===== config.mk =====
export PLATFORM = ihp-sg13g2
export DESIGN_NAME = board_ram_arbiter
export DESIGN_NICKNAME = d
export VERILOG_FILES = /design/src/rtl/board_ram_arbiter.sv
export SDC_FILE = /design/constraint.sdc
export NUM_CORES = 1
export LEC_CHECK = 0
export ABC_CLOCK_PERIOD_IN_PS = 2700
export BUFFER_PORTS_ARGS = -buffer_cell sg13g2_buf_4
export CAP_MARGIN = 25
export CORE_UTILIZATION = 55
export CTS_CLUSTER_DIAMETER = 100
export DETAILED_ROUTE_END_ITERATION = 7
export PLACE_DENSITY_LB_ADDON = 0.15
export SLEW_MARGIN = 20
export SYNTH_ARGS = -nofsm -noshare
export SYNTH_HDL_FRONTEND = slang
export SYNTH_SLANG_ARGS = --single-unit

===== constraint.sdc =====
create_clock -name Clk -period 2.7 [get_ports Clk]
set_clock_uncertainty 0.2 [all_clocks]
set_input_delay 0.27 -clock Clk [delete_from_list [all_inputs] [get_ports Clk]]
set_output_delay 0.27 -clock Clk [all_outputs]
set_load 0.01 [all_outputs]

===== src/rtl/board_ram_arbiter.sv =====
// Board RAM arbiter: shares one single-port board RAM between video scan reads,
// a full-board clear sweep and game-logic read/write requests.
module board_ram_arbiter #(
    parameter int COLS = 10,
    parameter int ROWS = 20,
    parameter int CELL = 24,
    parameter int X0   = 100
) (
    input  logic       Clk,
    input  logic       Reset_n,
    input  logic [9:0] DrawX,
    input  logic [9:0] DrawY,
    output logic [2:0] vid_cell,
    input  logic       g_req,
    input  logic       g_we,
    input  logic [4:0] g_row,
    input  logic [3:0] g_col,
    input  logic [2:0] g_wdata,
    output logic       g_gnt,
    output logic       g_rvalid,
    output logic [2:0] g_rdata,
    output logic       g_err,
    input  logic       clr_start,
    output logic       clr_busy,
    output logic [7:0] ram_addr,
    output logic       ram_we,
    output logic [2:0] ram_wdata,
    input  logic [2:0] ram_rdata
);

    localparam int         CELLS     = ROWS * COLS;
    localparam logic [7:0] LAST_ADDR = 8'(CELLS - 1);

    typedef enum logic [1:0] {
        IDLE   = 2'd0,
        CLEAR  = 2'd1,
        RDWAIT = 2'd2
    } state_t;

    state_t     state_q, state_d;
    logic [7:0] sweep_q, sweep_d;
    logic       rd_err_q, rd_err_d;
    logic       vid_slot_q, vid_slot_d;
    logic [2:0] vid_cell_q, vid_cell_d;

    logic       vid_slot;
    logic [7:0] vid_addr;
    logic [7:0] g_addr;
    logic       g_oor;

    // Video reads are issued two pixels ahead of each cell so the latched
    // colour lines up exactly with the cell's first pixel.
    always_comb begin
        vid_slot = 1'b0;
        vid_addr = '0;
        if (DrawY < 10'd480) begin
            for (int k = 0; k < COLS; k++) begin
                if (int'(DrawX) == X0 - 2 + CELL * k) begin
                    vid_slot = 1'b1;
                    vid_addr = 8'((int'(DrawY) / CELL) * COLS + k);
                end
            end
        end
    end

    always_comb begin
        g_addr = 8'(int'(g_row) * COLS + int'(g_col));
        g_oor  = (int'(g_row) >= ROWS) || (int'(g_col) >= COLS);
    end

    always_comb begin
        state_d    = state_q;
        sweep_d    = sweep_q;
        rd_err_d   = rd_err_q;
        vid_slot_d = vid_slot;
        vid_cell_d = vid_slot_q ? ram_rdata : vid_cell_q;
        ram_addr   = vid_slot ? vid_addr : 8'd0;
        ram_we     = 1'b0;
        ram_wdata  = 3'd0;
        g_gnt      = 1'b0;
        g_err      = 1'b0;
        if (Reset_n) begin
            unique case (state_q)
                IDLE: begin
                    if (clr_start) begin
                        state_d = CLEAR;
                        sweep_d = 8'd0;
                    end else if (g_req && !vid_slot) begin
                        g_gnt     = 1'b1;
                        g_err     = g_oor;
                        ram_addr  = g_addr;
                        ram_we    = g_we && !g_oor;
                        ram_wdata = g_wdata;
                        if (!g_we) begin
                            state_d  = RDWAIT;
                            rd_err_d = g_oor;
                        end
                    end
                end
                CLEAR: begin
                    // Sweep only advances on cycles the video path leaves free.
                    if (!vid_slot) begin
                        ram_addr  = sweep_q;
                        ram_we    = 1'b1;
                        ram_wdata = 3'd0;
                        if (sweep_q == LAST_ADDR) begin
                            state_d = IDLE;
                            sweep_d = 8'd0;
                        end else begin
                            sweep_d = sweep_q + 8'd1;
                        end
                    end
                end
                RDWAIT: begin
                    state_d = IDLE;
                end
                default: begin
                    state_d = IDLE;
                end
            endcase
        end
    end

    always_ff @(posedge Clk or negedge Reset_n) begin
        if (!Reset_n) begin
            state_q    <= IDLE;
            sweep_q    <= 8'd0;
            rd_err_q   <= 1'b0;
            vid_slot_q <= 1'b0;
            vid_cell_q <= 3'd0;
        end else begin
            state_q    <= state_d;
            sweep_q    <= sweep_d;
            rd_err_q   <= rd_err_d;
            vid_slot_q <= vid_slot_d;
            vid_cell_q <= vid_cell_d;
        end
    end

    // Read data is passed straight through from the RAM in the wait cycle;
    // out-of-range reads return zero.
    always_comb begin
        vid_cell = vid_cell_q;
        clr_busy = (state_q == CLEAR);
        g_rvalid = (state_q == RDWAIT);
        g_rdata  = (g_rvalid && !rd_err_q) ? ram_rdata : 3'd0;
    end

endmodule


After elaboration in Yosys (flattened, before gate mapping) --
Index checks and enable logic that the tools add are counted.
Word-level totals: output and inout port bits 22, bits in registers 15
Operators by class: divide/modulo/power cells 1, bitwise gates (word level) 2, multipliers 2, multiplexer cells 56, magnitude comparators 3, reductions and logical operators 12, add/subtract/negate cells 11, equal/unequal tests 18
Operators with widths (count):
- two-way mux 8 bit | 19
- == test 10 x 9 -> 1 bit (second input constant) | 5
- adder 8 x 4 -> 8 bit (second input constant) | 4
- divider 11 x 6 -> 32 bit (second input constant) | 1
- multiplier 32 x 4 -> 7 bit (second input constant) | 1
- one-hot mux 8 bit (2 select lines) | 2
- == test 10 bit (second input constant) | 3
- two-way mux 1 bit | 23
- == test 10 x 8 -> 1 bit (second input constant) | 2
- adder 8 x 3 -> 8 bit (second input constant) | 2
- adder 8 x 5 -> 8 bit (second input constant) | 2
- two-way mux 3 bit | 5
- < comparator 10 x 9 -> 1 bit (second input constant) | 1
- two-way mux 2 bit | 5
- AND reduction 5 bit | 2
- adder 8 x 1 -> 8 bit (second input constant) | 1
- adder 8 x 2 -> 8 bit (second input constant) | 1
- adder 8 x 4 -> 8 bit | 1
- == test 8 bit (second input constant) | 1
- multiplier 5 x 3 -> 7 bit (second input constant) | 1
- != test 3 bit (second input constant) | 2
- greater-or-equal comparator 5 bit (second input constant) | 1
- greater-or-equal comparator 4 bit (second input constant) | 1
- != test 2 bit (second input constant) | 2
- 12 further kinds | 17

Depth between registers and ports, before layout --
Gate-level depths: netlist (run 1).
depth in word-level cells 18, gate-level depth with buffers 14, depth with buffers taken out 10

Worst setup path before layout (run 1) --
OpenSTA, ideal clock, no wires.
path kind input -> output, start input port DrawY[8], end output port ram_addr[7], data arrival time 1767 ps, stages 13, path slack 463 ps, cell sequence buf_8 -> nor2b_1 -> buf_4 -> or4_1 -> nand3_1 -> nand2_1 -> a221oi_1 -> buf_4 -> xnor2_1 -> nor2b_2 -> mux2_1 -> a221oi_1 -> nand3b_1
Between the ends: longest elaborated chain between the ends 18, elaborated cells on any way between the ends 32
RTL lines:
- from (decl) | RTL line 12 | input logic [9:0] DrawY,
- divider 11 x 6 -> 32 bit | RTL line 60 | vid_addr = 8'((int'(DrawY) / CELL) * COLS + k);
- multiplier 32 x 4 -> 7 bit | RTL line 60
- adder 8 x 2 -> 8 bit or two-way mux 8 bit (tied branches) | RTL line 60, 58
- two-way mux 8 bit (9 in a row) | RTL line 58 | if (int'(DrawX) == X0 - 2 + CELL * k) begin
- two-way mux 8 bit | RTL line 56 | if (DrawY < 10'd480) begin
- two-way mux 8 bit | RTL line 77 | ram_addr = vid_slot ? vid_addr : 8'd0;
- two-way mux 8 bit | RTL line 88 | end else if (g_req && !vid_slot) begin
- two-way mux 8 bit | RTL line 85 | if (clr_start) begin
- one-hot mux 8 bit (2 select lines) | RTL line 83 | unique case (state_q)
- two-way mux 8 bit * | RTL line 82 | if (Reset_n) begin
- to (decl) | RTL line 25 | output logic [7:0] ram_addr,
Every way passes the cells marked *; elsewhere a longest branch is shown, timed or not.

Worst setup path after layout (run 1) --
start input port DrawY[9], end output port ram_addr[5]
Same word-level chain as after synthesis.

==> summary.txt, run 1 <==
Run status
  – Status: completed

Floorplan
  – Num rows: 24
  – DIE AREA: 17000 um^2
  – I/O pin count: 62
  – Die Y: roughly 130 um
  – Chip Width: ~130 um
  – CORE AREA: 8580 um^2
  – N_taps: 0
  – Starting Density: roughly three fifths

GRT
  – Vias in the first global route: between 3000 and 4000
  – Antenna violations before repair: 0
  – Gr usage total: 8.97%
  – First-pass GRT wire length: 18500 um
  – Gr ovfl total: 0
  – Largest net degree at the start of global routing: 9

Synthesis
  – Cell variety after synth: 37
  – Largest family of logic cells by synthesized area: simple AND/OR/NAND/NOR gates
  – Syn. warnings: 1
  – Main synth FF type: dfrbpq_1
  – Post-synthesis cell count: approximately 450
  – Simple-gate area share of the yosys netlist: between 30% and 40%
  – Synth Register Bits: 15
  – Post-Syn Area: between 4000 and 5000 um^2
  – Mux cell area share after synthesis: ~4.4%
  – Seq/Total Area, Yosys: between 10% and 20%
  – Compound-Gate Fraction of Synth Area: ~25%
  – Syn_area_per_cell: roughly 11 um^2
  – Fraction of synthesized cell area in xor and xnor cells: around 7.0%
  – Syn_nets: 485

Cells and area
  – Reg area: 735 um^2
  – Share of cells above drive strength 1: 15.6%
  – Area added between synthesis and finish: 15.8%
  – Ant diodes: 0
  – Multi-input logic area: between 3000 and 4000 um^2
  – Design area: 5770 um^2
  – Fillers: about 500
  – Final Net Count: approximately 550
  – Non-Filler Instances: 506

Setup path
  – R2R setup slack: roughly 1.2 ns
  – Worst R2R Path Depth: 8
  – WP data arrival: 2.06 ns
  – Reg2reg start: sweep_q[0]
  – Startpoint Class: primary input
  – Critical-path cell list: buf_4 > buf_1 > buf_1 > inv_1 > buf_1 > o21ai_1 > a22oi_1 > o21ai_1 > nor2_1 > a221oi_1 > nand2b_1 > o21ai_1 > mux2_1 > nand2_1 > buf_4
  – CP Class: in2out
  – Critical Path RT: 2.23 ns
  – WP buf/inv: 6
  – CP peak stage delay: roughly 0.19 ns
  – Crit Path Max Fanout: 8
  – Delay-heaviest family, CP: buffers and inverters
  – Slowest cell on crit path: buf_1
  – CP endpoint kind: output port
  – R2R Path End: rd_err_q

Clock network
  – CTS sink cnt: 15
  – Clock-pin slew on the worst setup and hold paths: roughly 0.030 ns
  – Total CTS buffers: 5
  – CTS root buf: buf_4
  – Max clock buf depth: 2
  – Clock latency at the later pin of the worst-skew pair: around 0.18 ns
  – CTS tree: built
  – H-tree depth: 2

Min path
  – Hold path endpoint: state_q[1]
  – Worst Hold Launch: g_req
  – Worst Hold Depth: 3
  – HP Class: in2reg

Timing
  – Hold Fails Final Rpt: 0
  – Max-fanout violation count: 0
  – Relative slew slack: a little under nine tenths
  – Minimum clock period: roughly 2.5 ns
  – Worst Tran Pin Value: approximately 0.38 ns
  – Period utilization: between 90% and 100%
  – Count of final setup violators: 0
  – Final TNS setup: 0 ns
  – Final max-slew violation count: 0
  – Peak Freq: approximately 400 MHz
  – Unrepaired setup endpoints after global routing: no

Route
  – DR iter-0 viols: approximately 400
  – Via count: between 3000 and 4000
  – Post-route DRC violation count: 0
  – ANT nets after route: 0
  – Via-to-Cell Ratio: 6.29
  – Final WL: roughly 11000 um
  – DR pass1 iterations: 4
  – WL/cell: approximately 22 um

Flow run
  – Max-cap viol count: 0

Place
  – Post-DP HPWL: roughly 9000 um
  – Post-DP Area: around 5700 um^2
  – Port bufs: 58
  – GPL Wtd Cong: 0.507
  – Cells after DPL: roughly 500

Power and ir drop
  – Cell Pwr Density: around 170 nW/um^2
  – Worst VDD drop: ~1800 uV
  – LEAKAGE: slightly above 200 nW
## layer usage
metal / wire, um / GRT usage [%]
Metal2: 5800 / 24.2
Metal3: 4720 / 13.0
Metal4: 513 / 0.219
Metal5: 0 / 0
## timing repair
item                                    4_1_cts  5_1_grt
gates resized for setup                       0        3
hold buffers                                  0        0
setup buffers                                 0        1
endpoints found under the setup margin        0        5
## logic make-up after synthesis
kind of cell | Yosys count
buffers and inverters | 67
muxes | 12
xor gates and xnor gates | 24
and+or+nand+nor | 204
DFF | 15
AOI/OAI and AO/OA | 123
## synthesized netlist by cell type, types with 3 or more instances
cell	instances	share of area [%]
and4_1	4	1.2
nor2b_1	11	2.0
or3_1	3	0.76
nand3_1	19	3.5
a221oi_1	11	3.2
a21oi_1	33	6.0
or2_1	10	1.8
nor3_1	9	1.6
mux2_1	12	4.4
buf_1	29	4.2
nor4_1	10	2.2
and3_1	3	0.76
nand4_1	8	1.7
xor2_1	9	2.6
o21ai_1	47	8.6
buf_2	4	0.73
and2_1	17	3.1
a21o_1	9	2.3
buf_8	3	1.4
xnor2_1	15	4.4
nand2b_1	19	3.5
a22oi_1	23	5.0
buf_4	4	1.2
nand3b_1	6	1.5
nor2_1	35	5.1
nor2b_2	3	0.76
dfrbpq_1	15	15
inv_1	23	2.5
nand2_1	40	5.8
## how the worst max path moves through the flow
| stage | start | end | slack (ns) | cells after the start |
|---|---|---|---|---|
| 2_1_floorplan | DrawY[8] | ram_addr[7] | 0.46 | 13 |
| 3_3_place_gp | DrawY[9] | ram_addr[4] | 0.20 | 13 |
| 3_5_place_dp | DrawY[9] | ram_addr[4] | 0.18 | 13 |
| 4_1_cts | DrawY[8] | ram_addr[6] | 0.17 | 15 |
| 5_1_grt | DrawY[8] | ram_addr[4] | 0.02 | 15 |
| 6_report | DrawY[9] | ram_addr[5] | 0.17 | 15 |
## layout by cell type, fill, tap and decap left out, types with 4 or more instances in the layout
cell type  Yosys  final
a21oi_1       33     33
xnor2_1       15     15
nor3_1         9      8
and2_1        17     17
buf_2          4      4
nor4_1        10     10
nand2_1       40     40
buf_1         29     34
mux2_1        12     12
dfrbpq_1      15     15
a221oi_1      11     11
buf_4          4     63
nor2b_1       11     11
nand2b_1      19     19
inv_1         23     24
xor2_1         9      9
a21o_1         9      9
nand4_1        8      8
o21ai_1       47     47
and4_1         4      4
or2_1         10     10
nand3b_1       6      6
nor2_1        35     35
nand3_1       19     19
a22oi_1       23     23
## state kept, by name (all words and copies together) (netlist names)
signal,flops
rd_err_q,1
state_q,2
sweep_q,8
vid_cell,3
vid_slot_q,1
## stage by stage
stage	setup slack, ns	hold WS [ns]	total power (W)	utilization, %
after global routing	0.0150	0.0766	0.00105	67.3
after CTS	0.171	0.0810	0.000977	67.1
final	0.175	0.0856	0.000980	67.3
after detailed placement	0.183	0.0958	0.000853	66.2
after floorplan	0.463	0.0734	0.000699	-
after global placement	0.197	0.0941	0.000843	66.2
## power by group
group / internal [W] / switching, W
logic: 0.000216 / 0.000241
registers: 0.000369 / 0.0000335
clock network: 0.0000688 / 0.0000516
## cell type report
| cell class | count | area share [%] |
|---|---|---|
| Timing Repair Buffer | 96 | 19.5 |
| Clock buffer | 5 | 1.26 |
| Sequential cell | 15 | 12.7 |
| Clock inverter | 1 | 0.0943 |
| Inverter | 26 | 2.67 |
| Multi-Input combinational cell | 363 | 63.8 |
## worst register-to-register path: cells and delay by family, from the launching register on
kind / cells / stage delay (ns)
flops: 1 / 0.24
buf+inv: 1 / 0.05
compound gates: 1 / 0.11
simple gates: 6 / 0.73
Power figures use the tool's default switching activity.
==> run 2: changes to the inputs <==
--- a/config.mk
+++ b/config.mk
@@ -12,6 +12,7 @@
 export CTS_CLUSTER_DIAMETER = 100
 export DETAILED_ROUTE_END_ITERATION = 7
 export PLACE_DENSITY_LB_ADDON = 0.15
+export SETUP_SLACK_MARGIN = 0.3
 export SLEW_MARGIN = 20
 export SYNTH_ARGS = -nofsm -noshare
 export SYNTH_HDL_FRONTEND = slang
==> summary.txt, run 2 (synthesized netlist as in run 1, its figures left out) <==
Clock network
  – Clock-pin slew on the worst setup and hold paths: 0.03 ns (about the same)
  – H-tree depth: 2 (unchanged)
  – CTS root buf: buf_4 (unchanged)
  – Max clock buf depth: 2 (unchanged)
  – Total CTS buffers: 5 (unchanged)
  – Hold-fix buffers at CTS: 0 (unchanged)
  – CTS tree: built (unchanged)
  – CTS sink cnt: 15 (unchanged)
  – Clock latency at the later pin of the worst-skew pair: 0.18 ns (about the same)

Place
  – GPL Wtd Cong: 0.507 (unchanged)
  – Setup WS pre-CTS: 0.183 ns (unchanged)
  – Post-DP HPWL: 9220 um (unchanged)
  – Port bufs: 58 (unchanged)

Cells and area
  – Final Net Count: 567 (was 547)
  – Commonest cells after routing, fill and taps aside: buf_4 (59), o21ai_1 (47), buf_1 (40), nand2_1 (39), nor2_1 (35) (was buf_4 (63), o21ai_1 (47), nand2_1 (40), nor2_1 (35), buf_1 (34))
  – Max reg flops: 8 (unchanged)
  – Ant diodes: 0 (unchanged)
  – Top reg by flops: sweep_q (unchanged)
  – Share of cells above drive strength 1: 18.8% (was 15.6%)
  – Most common library cell in the layout ignoring fill and taps: buf_4 (unchanged)
  – Area added between synthesis and finish: 22.2% (was 15.8%)

Timing
  – Unrepaired setup endpoints after global routing: yes (was no)
  – Peak Freq: 413 MHz (was 396 MHz)
  – Final max-slew violation count: 0 (unchanged)
  – Period utilization: 89.6% (was 93.5%)
  – Relative slew slack: 84.8% (was 85.0%)
  – Minimum clock period: 2.42 ns (was 2.53 ns)
  – Count of final setup violators: 0 (unchanged)
  – Worst Tran Pin Value: 0.381 ns (was 0.376 ns)
  – Max-fanout violation count: 0 (unchanged)
  – Hold Fails Final Rpt: 0 (unchanged)
  – Final TNS setup: 0 ns (unchanged)
  – Setup WS post-layout: 0.282 ns (was 0.175 ns)

Route
  – Via-to-Cell Ratio: 6.32 (was 6.29)
  – Final WL: 11400 um (was 11000 um)
  – DR pass1 iterations: 5 (was 4)
  – Post-route DRC violation count: 0 (unchanged)
  – ANT nets after route: 0 (unchanged)
  – Via count: 3324 (was 3185)
  – WL/cell: 21.7 um (was 21.8 um)
  – DR iter-0 viols: 316 (was 395)

Setup path
  – CP Class: in2out (unchanged)
  – Startpoint Class: primary input (unchanged)
  – CP endpoint kind: output port (unchanged)
  – Critical Path RT: 2.23 ns (about the same)
  – WP data arrival: 1.95 ns (was 2.06 ns)
  – Crit Path Max Fanout: 6 (was 8)

Floorplan
  – Num rows: 24 (unchanged)
  – DIE AREA: 17000 um^2 (unchanged)
  – Die Y: 130 um (unchanged)
  – Starting Density: 58.1% (unchanged)
  – N_taps: 0 (unchanged)
  – Chip Width: 130 um (unchanged)
  – CORE AREA: 8580 um^2 (unchanged)
  – I/O pin count: 62 (unchanged)

GRT
  – First-pass GRT wire length: 18700 um (was 18500 um)
  – Vias in the first global route: 3193 (was 3142)
  – Antenna violations before repair: 0 (unchanged)
  – Largest net degree at the start of global routing: 9 (unchanged)
  – Gr ovfl total: 0 (unchanged)
  – Gr usage total: 9.04% (was 8.97%)

Min path
  – HP Class: in2reg (unchanged)

Power and ir drop
  – Worst VDD drop: 1760 uV (about the same)
  – LEAKAGE: 196 nW (was 206 nW)
  – Total design power: 0.00101 W (was 0.000980 W)
  – Cell Pwr Density: 166 nW/um^2 (was 170 nW/um^2)

Flow run
  – Max-cap viol count: 0 (unchanged)

Run status
  – Status: completed (unchanged)
-- run 2: cell types whose count changed in the layout (fill, tap and decap cells not counted), moves of 2 or more --
cell / before / now
buf_2: 4 / 14
buf_8: 0 / 7
buf_1: 34 / 40
buf_4: 63 / 59
a21oi_1: 33 / 31
a21oi_2: 0 / 2
nor2b_1: 11 / 9
nor2b_2: 3 / 5
-- run 2: per-stage QoR --
stage / area, um^2 / hold WS, ns / util [%] / instances
after detailed placement: 5680 / 0.0958 / 66.2 / 499
after floorplan: 4980 / 0.0734 / - / 445
after global routing: 6090 / 0.0766 / 71.0 / 526
after CTS: 5850 / 0.0810 / 68.2 / 514
final: 6090 / 0.0852 / 71.0 / 526
after global placement: 5680 / 0.0941 / 66.2 / 499
-- run 2: layer usage --
metal   routed length [um]  global-route usage (%)  vias up
Metal4                 519                   0.219        3
Metal1                   -                       -     1728
Metal3                4810                    13.1      117
Metal2                6080                    24.4     1476
Metal5                  21                       0        -
-- run 2: where the power goes --
part           switching, W  internal [W]
registers         0.0000330      0.000369
logic              0.000249      0.000239
clock network     0.0000516     0.0000688
total              0.000334      0.000676
-- run 2: worst paths after layout --
kind | slack (ns) | start | cells past startpoint | to
min in group asynchronous | 0.30 | Reset_n | 2 | state_q[0]
setup / recovery | 0.28 | DrawY[6] | 14 | ram_addr[6]
setup reg to reg | 1.25 | sweep_q[0] | 8 | rd_err_q
hold / removal | 0.09 | g_req | 3 | state_q[1]
max in group asynchronous | 1.70 | Reset_n | 3 | sweep_q[7]
hold reg to reg | 0.10 | rd_err_q | 2 | rd_err_q
-- run 2: worst max-delay path: stages --
cell and delay [ns]:
buf_8 0.07, nor2b_2 0.09, mux2_1 0.11, a221oi_1 0.20, and4_1 0.21, a221oi_1 0.04, buf_2 0.12, buf_2 0.09
or2_1 0.14, xnor2_1 0.11, a21oi_1 0.10, o21ai_1 0.11, nand4_1 0.15, buf_4 0.12
-- run 2: final cells by class --
cell class,count,area [um^2]
clock buffers,5,72.6
multi-input cells,363,3700
clock inverters,1,5.44
fillers,460,2490
repair buffers,116,1410
flip-flops and latches,15,735
inverters,26,163
-- run 2: repair_timing --
item,in CTS,in global routing
setup buffers,9,12
pin swaps,10,21
gates cloned,0,0
setup endpoints to repair,12,13
resized for setup,9,27
==> run 3: changes to the inputs <==
--- a/config.mk
+++ b/config.mk
@@ -8,7 +8,9 @@
 export ABC_CLOCK_PERIOD_IN_PS = 2700
 export BUFFER_PORTS_ARGS = -buffer_cell sg13g2_buf_4
 export CAP_MARGIN = 25
-export CORE_UTILIZATION = 55
+export CELL_PAD_IN_SITES_DETAIL_PLACEMENT = 0
+export CELL_PAD_IN_SITES_GLOBAL_PLACEMENT = 2
+export CORE_UTILIZATION = 34
 export CTS_CLUSTER_DIAMETER = 100
 export DETAILED_ROUTE_END_ITERATION = 7
 export PLACE_DENSITY_LB_ADDON = 0.15
==> summary.txt, run 3 (synthesized netlist as in run 1, its figures left out) <==
Run status
  – Status: completed (unchanged)

Floorplan
  – DIE AREA: 24400 um^2 (was 17000 um^2)
  – Num rows: 31 (was 24)
  – Chip Width: 156 um (was 130 um)
  – CORE AREA: 14100 um^2 (was 8580 um^2)
  – Starting Density: 35.3% (was 58.1%)
  – N_taps: 0 (unchanged)
  – I/O pin count: 62 (unchanged)
  – Die Y: 156 um (was 130 um)

Route
  – Post-route DRC violation count: 0 (unchanged)
  – Metal3 WL: 5490 um (was 4810 um)
  – ANT nets after route: 0 (unchanged)
  – Via count: 3371 (was 3324)
  – Final WL: 12800 um (was 11400 um)
  – Via-to-Cell Ratio: 6.24 (was 6.32)
  – Metal4 wire length: 343 um (was 519 um)
  – DR iter-0 viols: 195 (was 316)
  – WL/cell: 23.8 um (was 21.7 um)
  – Wire length on Metal2: 7000 um (was 6080 um)
  – DR pass1 iterations: 4 (was 5)

Cells and area
  – Max reg flops: 8 (unchanged)
  – Area added between synthesis and finish: 25.2% (was 22.2%)
  – Fillers: 919 (was 460)
  – Top reg by flops: sweep_q (unchanged)
  – Design area: 6240 um^2 (was 6090 um^2)
  – Non-Filler Instances: 540 (was 526)
  – Share of cells above drive strength 1: 20.6% (was 18.8%)
  – Ant diodes: 0 (unchanged)
  – Commonest cells after routing, fill and taps aside: buf_4 (61), buf_1 (51), o21ai_1 (47), nand2_1 (39), nor2_1 (35) (was buf_4 (59), o21ai_1 (47), buf_1 (40), nand2_1 (39), nor2_1 (35))
  – Final Net Count: 581 (was 567)
  – Most common library cell in the layout ignoring fill and taps: buf_4 (unchanged)

Clock network
  – H-tree depth: 2 (unchanged)
  – Clock-pin slew on the worst setup and hold paths: 0.04 ns (was 0.03 ns)
  – CTS sink cnt: 15 (unchanged)
  – Max clock buf depth: 2 (unchanged)
  – Clock latency at the later pin of the worst-skew pair: 0.18 ns (about the same)
  – CTS root buf: buf_4 (unchanged)
  – CTS tree: built (unchanged)
  – Total CTS buffers: 5 (unchanged)

Timing
  – Peak Freq: 416 MHz (was 413 MHz)
  – Setup WS post-layout: 0.295 ns (was 0.282 ns)
  – Final max-slew violation count: 0 (unchanged)
  – Max-fanout violation count: 0 (unchanged)
  – Unrepaired setup endpoints after global routing: yes (unchanged)
  – Final TNS setup: 0 ns (unchanged)
  – Relative slew slack: 90.1% (was 84.8%)
  – Worst Tran Pin Value: 0.247 ns (was 0.381 ns)
  – Period utilization: 89.1% (was 89.6%)
  – Count of final setup violators: 0 (unchanged)
  – Hold Fails Final Rpt: 0 (unchanged)
  – Minimum clock period: 2.41 ns (was 2.42 ns)
  – Fin Hold WS: 0.0804 ns (was 0.0852 ns)

GRT
  – Vias in the first global route: 3390 (was 3193)
  – Gr ovfl total: 0 (unchanged)
  – Antenna violations before repair: 0 (unchanged)
  – Gr usage total: 7.05% (was 9.04%)
  – First-pass GRT wire length: 20500 um (was 18700 um)
  – Largest net degree at the start of global routing: 9 (unchanged)

Power and ir drop
  – Worst VDD drop: 2640 uV (was 1760 uV)
  – LEAKAGE: 526 nW (was 196 nW)
  – Cell Pwr Density: 165 nW/um^2 (was 166 nW/um^2)

Setup path
  – WP data arrival: 1.94 ns (was 1.95 ns)
  – Crit Path Max Fanout: 6 (unchanged)
  – CP endpoint kind: output port (unchanged)
  – Critical Path RT: 2.23 ns (about the same)
  – CP Class: in2out (unchanged)
  – Startpoint Class: primary input (unchanged)

Place
  – Port bufs: 58 (unchanged)
  – Post-DP HPWL: 10400 um (was 9220 um)
  – Cells after DPL: 506 (was 499)
  – Post-DP Area: 5730 um^2 (was 5680 um^2)
  – GPL Wtd Cong: 0.473 (was 0.507)
  – Setup WS pre-CTS: 0.161 ns (was 0.183 ns)

Flow run
  – Max-cap viol count: 0 (unchanged)

Min path
  – HP Class: in2reg (unchanged)
run 3: final cells by class:
| type | instances | area (um^2) | share of cell area (%) |
|---|---|---|---|
| Clock buffer | 5 | 72.6 | 1.16 |
| Inverter | 26 | 163 | 2.62 |
| Multi-Input combinational cell | 363 | 3750 | 60.2 |
| Sequential cell | 15 | 735 | 11.8 |
| Clock inverter | 1 | 5.44 | 0.0873 |
| Timing Repair Buffer | 130 | 1510 | 24.2 |
run 3: per-layer routing:
layer | vias to the layer above | GRT usage (%) | part of all wire [%]
Metal5 | - | 0 | 0
Metal4 | 0 | 0.113 | 2.7
Metal3 | 74 | 10.7 | 43
Metal2 | 1542 | 18.2 | 55
Metal1 | 1755 | - | -
run 3: through the flow:
step | utilization (%) | power, W
2_1_floorplan | - | 0.000699
6_report | 44.2 | 0.00103
3_5_place_dp | 40.6 | 0.000866
5_1_grt | 44.2 | 0.00110
3_3_place_gp | 40.6 | 0.000863
4_1_cts | 42.6 | 0.00101
run 3: final timing paths:
| check | startpoint | endpoint | slack, ns | cells past startpoint |
|---|---|---|---|---|
| setup / recovery | DrawY[9] | ram_addr[7] | 0.29 | 13 |
| hold / removal | ram_rdata[1] | vid_cell[1] | 0.08 | 2 |
| setup reg to reg | sweep_q[1] | rd_err_q | 1.22 | 8 |
| hold reg to reg | rd_err_q | rd_err_q | 0.10 | 2 |
| max in group asynchronous | Reset_n | sweep_q[1] | 1.68 | 3 |
| min in group asynchronous | Reset_n | vid_cell[1] | 0.30 | 2 |
run 3: power by group:
group          internal, W  switching, W  total [W]
clock network    0.0000688     0.0000533   0.000123
logic             0.000245      0.000260   0.000506
registers         0.000369     0.0000341   0.000403
total             0.000683      0.000348    0.00103
run 3: critical path: stages:
cell	delay, ns
buf_16	0.06
xnor2_1	0.13
buf_1	0.10
a221oi_1	0.22
and4_1	0.21
a221oi_1	0.04
buf_2	0.12
xnor2_1	0.15
nor2b_2	0.08
mux2_1	0.17
a221oi_1	0.15
nand3b_1	0.13
buf_4	0.11
run 3: repair_timing:
action | 4_1_cts | 5_1_grt
pin swaps | 16 | 21
resized for setup | 18 | 26
hold buffers | 0 | 0
setup buffers | 20 | 8
cloned | 0 | 0
endpoints found under the setup margin | 12 | 14
